**src/rtl/riscv_pkg.sv**
```systemverilog
// Shared constants and types for the RV32I branch control slice.
// BHT encodings, opcodes and the recovery FSM state type.
package riscv_pkg;

    localparam logic [6:0] OP_BRANCH = 7'b1100011;
    localparam logic [6:0] OP_JAL    = 7'b1101111;
    localparam logic [6:0] OP_JALR   = 7'b1100111;

    localparam logic [1:0] SNT = 2'b00;
    localparam logic [1:0] WNT = 2'b01;
    localparam logic [1:0] WT  = 2'b10;
    localparam logic [1:0] ST  = 2'b11;

    typedef enum logic {
        IDLE,
        FLUSH
    } ctrl_state_e;

    function automatic logic [1:0] sat_upd(
        input logic [1:0] ctr,
        input logic       taken
    );
        logic [1:0] nxt;
        nxt = ctr;
        if (taken && ctr != ST) nxt = ctr + 2'd1;
        if (!taken && ctr != SNT) nxt = ctr - 2'd1;
        return nxt;
    endfunction

endpackage

```
**src/rtl/bht_2bit.sv**
```systemverilog
// Branch history table of 2-bit saturating counters.
// Async read port; one saturating update per cycle.
module bht_2bit
    import riscv_pkg::*;
#(
    parameter int IDX_W = 4
) (
    input  logic             clk,
    input  logic             rst_n,
    input  logic [IDX_W-1:0] rd_idx_i,
    output logic [1:0]       rd_ctr_o,
    input  logic             upd_en_i,
    input  logic [IDX_W-1:0] upd_idx_i,
    input  logic             upd_taken_i
);

    localparam int N = 2 ** IDX_W;

    logic [1:0] ctr_q [N];

    // Read returns the stored value, so a same-cycle update is not visible.
    assign rd_ctr_o = ctr_q[rd_idx_i];

    // Counter array: weak not-taken after reset, saturating update.
    always_ff @(posedge clk or negedge rst_n) begin
        if (!rst_n) begin
            for (int i = 0; i < N; i++) begin
                ctr_q[i] <= WNT;
            end
        end else if (upd_en_i) begin
            ctr_q[upd_idx_i] <= sat_upd(ctr_q[upd_idx_i], upd_taken_i);
        end
    end

endmodule

```
**src/rtl/branch_predict_ctrl.sv**
```systemverilog
// Branch predict / resolve / recovery control for the 5-stage pipe.
// BHT lookup in IF, check in EX, redirect + flush sequencing.
module branch_predict_ctrl
    import riscv_pkg::*;
#(
    parameter int XLEN         = 32,
    parameter int BHT_IDX_W    = 4,
    parameter int FLUSH_CYCLES = 2,
    parameter int CNT_W        = 16
) (
    input  logic             clk,
    input  logic             rst_n,
    input  logic             if_valid,
    input  logic             if_is_branch,
    input  logic [XLEN-1:0]  if_pc,
    output logic             pred_taken,
    input  logic             ex_valid,
    input  logic             ex_is_branch,
    input  logic             ex_is_jump,
    input  logic [XLEN-1:0]  ex_pc,
    input  logic             ex_pred_taken,
    input  logic             ex_jump,
    input  logic [XLEN-1:0]  ex_target,
    output logic             redirect,
    output logic [XLEN-1:0]  redirect_pc,
    output logic             flush_if_id,
    output logic             flush_id_ex,
    output logic             busy,
    output logic [CNT_W-1:0] branch_cnt,
    output logic [CNT_W-1:0] mispred_cnt
);

    ctrl_state_e      state_q, state_d;
    logic [2:0]       flush_cnt_q, flush_cnt_d;
    logic             redirect_q, redirect_d;
    logic [XLEN-1:0]  redirect_pc_q, redirect_pc_d;
    logic [CNT_W-1:0] branch_cnt_q, branch_cnt_d;
    logic [CNT_W-1:0] mispred_cnt_q, mispred_cnt_d;

    logic [1:0] rd_ctr;
    logic       idle, br, mis, jmp;
    logic       unused_pc;

    assign unused_pc = ^{if_pc[XLEN-1:BHT_IDX_W+2], if_pc[1:0],
                         ex_pc[XLEN-1:BHT_IDX_W+2], ex_pc[1:0]};

    // Wrong-path EX inputs are ignored while recovering; a jump wins over a branch.
    assign idle = (state_q == IDLE);
    assign jmp  = idle & ex_valid & ex_is_jump;
    assign br   = idle & ex_valid & ex_is_branch & ~ex_is_jump;
    assign mis  = br & (ex_jump != ex_pred_taken);

    bht_2bit #(
        .IDX_W (BHT_IDX_W)
    ) u_bht (
        .clk         (clk),
        .rst_n       (rst_n),
        .rd_idx_i    (if_pc[BHT_IDX_W+1:2]),
        .rd_ctr_o    (rd_ctr),
        .upd_en_i    (br),
        .upd_idx_i   (ex_pc[BHT_IDX_W+1:2]),
        .upd_taken_i (ex_jump)
    );

    assign pred_taken  = if_valid & if_is_branch & rd_ctr[1];
    assign redirect    = redirect_q;
    assign redirect_pc = redirect_pc_q;
    assign flush_if_id = (state_q == FLUSH);
    assign flush_id_ex = (state_q == FLUSH);
    assign busy        = (state_q != IDLE);
    assign branch_cnt  = branch_cnt_q;
    assign mispred_cnt = mispred_cnt_q;

    // Recovery state, redirect pulse and perf counter registers.
    always_ff @(posedge clk or negedge rst_n) begin
        if (!rst_n) begin
            state_q       <= IDLE;
            flush_cnt_q   <= '0;
            redirect_q    <= 1'b0;
            redirect_pc_q <= '0;
            branch_cnt_q  <= '0;
            mispred_cnt_q <= '0;
        end else begin
            state_q       <= state_d;
            flush_cnt_q   <= flush_cnt_d;
            redirect_q    <= redirect_d;
            redirect_pc_q <= redirect_pc_d;
            branch_cnt_q  <= branch_cnt_d;
            mispred_cnt_q <= mispred_cnt_d;
        end
    end

    // Next state: resolve in IDLE, count down the flush window in FLUSH.
    always_comb begin
        state_d       = state_q;
        flush_cnt_d   = flush_cnt_q;
        redirect_d    = 1'b0;
        redirect_pc_d = redirect_pc_q;
        branch_cnt_d  = branch_cnt_q;
        mispred_cnt_d = mispred_cnt_q;
        unique case (state_q)
            IDLE: begin
                if (br) branch_cnt_d = branch_cnt_q + 1'b1;
                if (mis | jmp) begin
                    mispred_cnt_d = mispred_cnt_q + 1'b1;
                    redirect_d    = 1'b1;
                    redirect_pc_d = (ex_jump | jmp) ? ex_target
                                                    : ex_pc + XLEN'(4);
                    state_d       = FLUSH;
                    flush_cnt_d   = 3'(FLUSH_CYCLES);
                end
            end
            FLUSH: begin
                flush_cnt_d = flush_cnt_q - 3'd1;
                if (flush_cnt_q == 3'd1) state_d = IDLE;
            end
            default: begin
                state_d = IDLE;
            end
        endcase
    end

endmodule

```
**config.mk**
```make
export PLATFORM = asap7
export DESIGN_NAME = branch_predict_ctrl
export DESIGN_NICKNAME = d
export VERILOG_FILES = /design/src/rtl/riscv_pkg.sv /design/src/rtl/bht_2bit.sv /design/src/rtl/branch_predict_ctrl.sv
export SDC_FILE = /design/constraint.sdc
export NUM_CORES = 1
export LEC_CHECK = 0
export BUFFER_PORTS_ARGS = -buffer_cell BUFx2_ASAP7_75t_R
export CAP_MARGIN = 20
export CORE_ASPECT_RATIO = 0.8
export CORE_MARGIN = 2
export CORE_UTILIZATION = 50
export CORNER = WC
export CTS_CLUSTER_DIAMETER = 30
export DETAILED_ROUTE_END_ITERATION = 16
export PLACE_DENSITY = 0.79
export SLEW_MARGIN = 20
export SYNTH_ARGS = -nofsm -noshare
export SYNTH_HDL_FRONTEND = slang
export SYNTH_SLANG_ARGS = --single-unit
```
**constraint.sdc**
```tcl
# times in ps, capacitances in fF
create_clock -name clk -period 460 [get_ports clk]
set_input_delay 69 -clock clk [delete_from_list [all_inputs] [get_ports clk]]
set_output_delay 69 -clock clk [all_outputs]
set_load 2 [all_outputs]
```
# Word level (Yosys, flattened, before mapping)
# Cells that the tools add are included.
[classes] bitwise=13 order_cmp=3 eq_ne=4 n_mux=19 n_reduce_logical=7 add_sub_neg=6
[ops] operator="16-bit by 1-bit adder with 16-bit output (second input constant)" count=2
[ops] operator="32-bit by 3-bit adder with 32-bit output (second input constant)" count=1
[ops] operator="32-bit bitwise mux" count=1
[ops] operator="32-bit two-way mux" count=1
[ops] operator="2-bit binary-select mux with 4-bit select" count=2
[ops] operator="2-bit two-way mux" count=8
[ops] operator="5-bit >= comparator (second input constant)" count=2
[ops] operator="4-bit inverter with 5-bit output" count=2
[ops] operator="2-bit demux with 4-bit select" count=1
[ops] operator="1-bit bitwise AND" count=7
[ops] operator="3-bit case mux with 2 select lines" count=1
[ops] operator="5-bit by 1-bit < comparator with 1-bit output (second input constant)" count=1
[ops] operator="2-bit AND reduction" count=2
[ops] operator="3-bit by 1-bit == test with 1-bit output (second input constant)" count=1
[ops] operator="1-bit logical AND" count=3
[ops] operator="1-bit two-way mux" count=3
[ops] operator="3-bit two-way mux" count=1
[ops] operator="3-bit by 1-bit subtractor with 3-bit output (second input constant)" count=1
[ops] operator="2-bit by 1-bit adder with 2-bit output (second input constant)" count=1
[ops] operator="2-bit by 1-bit inequality test with 1-bit output (second input constant)" count=1
[ops] operator="2-bit inequality test (second input constant)" count=1
[ops] operator="1-bit inverter" count=2
[ops] operator="1-bit bitwise OR" count=2
[ops] operator="1-bit case mux with 2 select lines" count=1
[ops] operator="4 further kinds" count=4
[word_totals] word_cells=74 regBits=101

# Longest topological paths before layout
[depth] word_depth=10 depth_mapped=8 depth_no_buf=7

# Hierarchy
# Synthesis repeated with hierarchy kept, for this count alone.
[hier_totals] hier_cells=803 hier_area_um2=107.353
[by_module_without_submodules] module="branch_predict_ctrl" area_per_inst_um2=70.319 n_inst=1 cells_each=516
[by_module_without_submodules] module="bht_2bit" area_per_inst_um2=37.033 n_inst=1 cells_each=287

# Worst setup path after synthesis
# Ideal clock, no wire load.
[synth_path] kind="register to register" from="register branch_cnt_q[0] (netlist: branch_cnt[0])" to="register branch_cnt_q[13] (netlist: branch_cnt[13])" required_time_ps=422.4 setup_time_ps=37.6 path_stages_with_launch=7 path_buffers=0 setup_slack_ps=-24.1 arrival_ps=446.4 path_cell_list="DFFASRHQNx1 OR2x2 OR5x1 OR2x2 OR4x1 OR4x1 AOI21x1"
[synth_between] elab_chain_len=1
[synth_rtl] element="from (decl)" line="branch_predict_ctrl.sv:37" text="logic [CNT_W-1:0] branch_cnt_q, branch_cnt_d;"
[synth_rtl] element="from (signal assigned)" line="branch_predict_ctrl.sv:88" text="branch_cnt_q <= branch_cnt_d;"
[synth_rtl] element="16-bit by 1-bit adder with 16-bit output" line="branch_predict_ctrl.sv:103" text="if (br) branch_cnt_d = branch_cnt_q + 1'b1;"
# No other way between the ends.
# A chain may end at the register's enable or synchronous reset.

# Worst setup path in the final report
[layout_path] from="register u_bht.ctr_q[29] in the netlist's numbering" to="output pred_taken"
[layout_between] elab_chain_len=4
[layout_rtl] element="from (decl)" line="bht_2bit.sv:19" text="logic [1:0] ctr_q [N];"
[layout_rtl] element="from (signal, indexed assignment)" line="bht_2bit.sv:31" text="ctr_q[upd_idx_i] <= sat_upd(ctr_q[upd_idx_i], upd_taken_i);"
[layout_rtl] element="2-bit binary-select mux with 4-bit select" line="bht_2bit.sv:22" text="assign rd_ctr_o = ctr_q[rd_idx_i];"
[layout_rtl] element="2-bit two-way mux (not written as such) (2 in a row)" line="bht_2bit.sv:22"
[layout_rtl] element="1-bit bitwise AND" line="branch_predict_ctrl.sv:65" text="assign pred_taken = if_valid & if_is_branch & rd_ctr[1];"
[layout_rtl] element="to (decl)" line="branch_predict_ctrl.sv:16" text="output logic pred_taken,"
# No other way between the ends. The select of a mux whose other input is x is not followed.

==> results.ini <==
[run_status]
outcome = finished, violations left
violations = negative setup slack

[logic_synthesis]
yosysMostFrequentCell = DFFASRHQNx1
ys_seq_area_share_pct = 43.18
syn_avg_cell_area_um2 = 0.1383
synthAdderAreaFrac_pct = 0.2960
post_synth_xor_area_fraction_pct = 9.077
synth_async_sr_flop_share_pct = 100.0
synth_cell_types = 30
syn_inst = 641
synthTopCellsByCount = DFFASRHQNx1 (101), INVx1 (96), NAND2x1 (76), OA21x2 (68), OA211x2 (38)
synth_compound_area_share_pct = 19.91
synth.area.top_cells = DFFASRHQNx1 (43%), OA21x2 (7.8%), NAND2x1 (7.5%), XNOR2x2 (6.2%), OA211x2 (5.0%)
synth-main-ff-cell = DFFASRHQNx1
synth_area_um2 = 88.66
synthSimpleGateAreaFrac_pct = 20.18
ys_warn_count = 1
synth_comb_area_leader = simple AND/OR/NAND/NOR gates
synth_top_area_cell = DFFASRHQNx1
synth_top_area_share_pct = 43.18
synth-seq-cells = 101

[route]
drtPass1Iterations = 4
postRouteAntennaNets = 0
drt-total-wl_um = 2087
vias = 6870
drc = 0
drt_iter0_markers = 227
wire_per_inst_um = 2.058
drt-vias-per-instance = 6.775

[setup_path]
critical_path_arrival_ps = 412
crit_chain = NAND2x1 -> OA211x2 -> OR3x1 -> AO21x1 -> AND4x1 -> BUFx3
worstSetupEndpointType = primary output
cp_top_family = flip-flops
cp_slowest_stage_delay_ps = 111
critPathLaunchType = flip-flop
path_buf_inv = 1
path_max_fanout = 2
path_class = flip-flop to primary output
worstPathRequired_ps = 391
crit_slowest_cell = DFFASRHQNx1

[pwr]
finalPower_mw = 0.7396
power_density_nw_per_um2 = 6681
seq_power_share_pct = 40.0
p_int_mw = 0.4705
p_leak_nw = 1142
power_switching_mw = 0.2680
combinationalPowerShare_pct = 44.3
p_sw_share_pct = 36.24
max-vdd-ir-drop_v = 0.003907
clkPwrFrac_pct = 15.8

[die]
die_y_um = 15.91
start_util_pct = 51.61
std_cell_rows = 43
dieWidth_um = 18.89
io_pins = 174
core_region_area_um2 = 171.8
die_area_um2 = 300.5

[sta]
setup_tns_ps = -27.50
tightest_slew_ps = 189.6
timing.final.setup_violations = 3
final_max_slew_viol_count = 0
max_freq_mhz = 2080
hold_viol = 0
relSlewSlack_pct = 40.76
worst_slack_ps = -20.86
min_period_ps = 480.9
fin_skew_ps = 8.765
hold_ws_ps = 13.26
timing.final.crit_share_pct = 104.5
rsz0062_at_grt = yes

[global_routing]
grt_pass1_vias = 6159
grt_max_degree = 46
grt-ovfl-total = 0
grt_pass1_wl_um = 3178
grt_usage_pct = 8.236

[final_layout]
area_delta_synth_final_pct = 24.86
final_nets = 1028
design_area_um2 = 110.7
diodes = 0
fillCellCount = 994
drive_gt1_share_pct = 43.97

[cts]
cts_tree = done
clkTransAtPathRegs_ps = 50
htree_num_levels = 3
cts_buffer_depth = 2
clock-sinks = 101
cts_root_buf = BUFx4
cts_made_buffers = 9
insertion_delay_ps = 100

[place]
dp_hpwl_um = 1633
io_buffers = 145
place_area_um2 = 107.4
gp_congestion = 0.5742

[job]
maxCapViolCount = 0

[hold_path]
min-delay-path-class = input port to async pin

[per-stage QoR]
stage	util (%)	worst slack, ps	std cells
after CTS	64.30	-21.92	1011
after detailed placement	62.54	-16.20	984
after global routing	64.45	-36.31	1014
after global placement	62.54	-13.71	984
after floorplan	-	-17.33	741
final	64.45	-20.86	1014
[state kept, by name, summed over array words and instances, names as in the netlist]
| signal | count |
|---|---|
| mispred_cnt | 16 |
| redirect_pc | 32 |
| u_bht.ctr_q | 32 |
| flush_cnt_q | 3 |
| busy | 1 |
| branch_cnt | 16 |
| redirect | 1 |
[cell families after synthesis]
family          Yosys count
buf+inv                 125
fa+ha+maj                 2
other cells               1
flops                   101
xor+xnor                 50
compound gates          167
simple gates            195
[power groups by stage]
stage | logic (mW) | registers [mW] | clock network, mW
2_1_floorplan | 0.219 | 0.303 | 0
3_3_place_gp | 0.321 | 0.301 | 0
3_5_place_dp | 0.324 | 0.302 | 0
4_1_cts | 0.328 | 0.295 | 0.120
5_1_grt | 0.346 | 0.299 | 0.125
6_report | 0.327 | 0.296 | 0.117
[placed cells by master, fill, tap and decap left out, types with 4 or more instances in the layout]
cell	netlist	final
BUFx2	22	188
OA211x2	38	38
BUFx4	0	10
OA33x2	4	4
NAND2x1	76	76
AND4x1	11	11
XNOR2x2	34	34
INVx1	96	95
OR2x2	6	6
BUFx6f	1	7
OAI21x1	8	8
TIEHIx1	1	101
AND3x1	23	23
OR3x1	31	31
AOI21x1	11	11
AO21x1	35	34
XOR2x2	14	14
NOR2x1	10	10
OA21x2	68	68
DFFASRHQNx1	101	101
AND2x2	22	22
OR4x1	10	10
[path summary, 6_finish.rpt]
kind,from,to,slack [ps],cells past startpoint
max reg2reg,branch_cnt[0],branch_cnt[13],-6,6
min in group clk,ex_valid,flush_cnt_q[2],15,3
max,u_bht.ctr_q[29],pred_taken,-21,6
min,rst_n,u_bht.ctr_q[23],13,2
min reg2reg,redirect_pc[8],redirect_pc[8],83,1
max in group asynchronous,rst_n,redirect_pc[21],290,3
[final cells by class]
cell class	count	area [um^2]	area share, %
multi-input combinational	414	43.89	39.64
sequential	101	38.29	34.58
timing repair buffer	200	15.21	13.74
tie	101	4.418	3.991
inverter	96	4.214	3.806
tap	86	2.508	2.265
clock buffer	10	1.094	0.9878
clock inverter	6	1.094	0.9878
[what timing repair did]
| item | CTS | global route |
|---|---|---|
| resized for setup | 2 | 2 |
| pin swaps | 12 | 1 |
| setup buffers | 10 | 3 |
| endpoints found under the setup margin | 4 | 16 |
| endpoints found under the hold margin | 9 | 0 |
| cloned | 0 | 0 |
| hold buffers | 1 | 0 |
[per-layer routing]
layer | part of all wire [%] | vias up | wire length, um | track usage [%]
M1 | - | 2596 | - | -
M2 | 38 | 3667 | 795 | 19.20
M3 | 43 | 505 | 905 | 14.86
M4 | 12 | 102 | 247 | 3.406
M5 | 6.6 | 0 | 138 | 3.087
M6 | 0 | 0 | 0 | 0
M7 | 0 | - | 0 | 0
(Power assumes the default switching activity.)
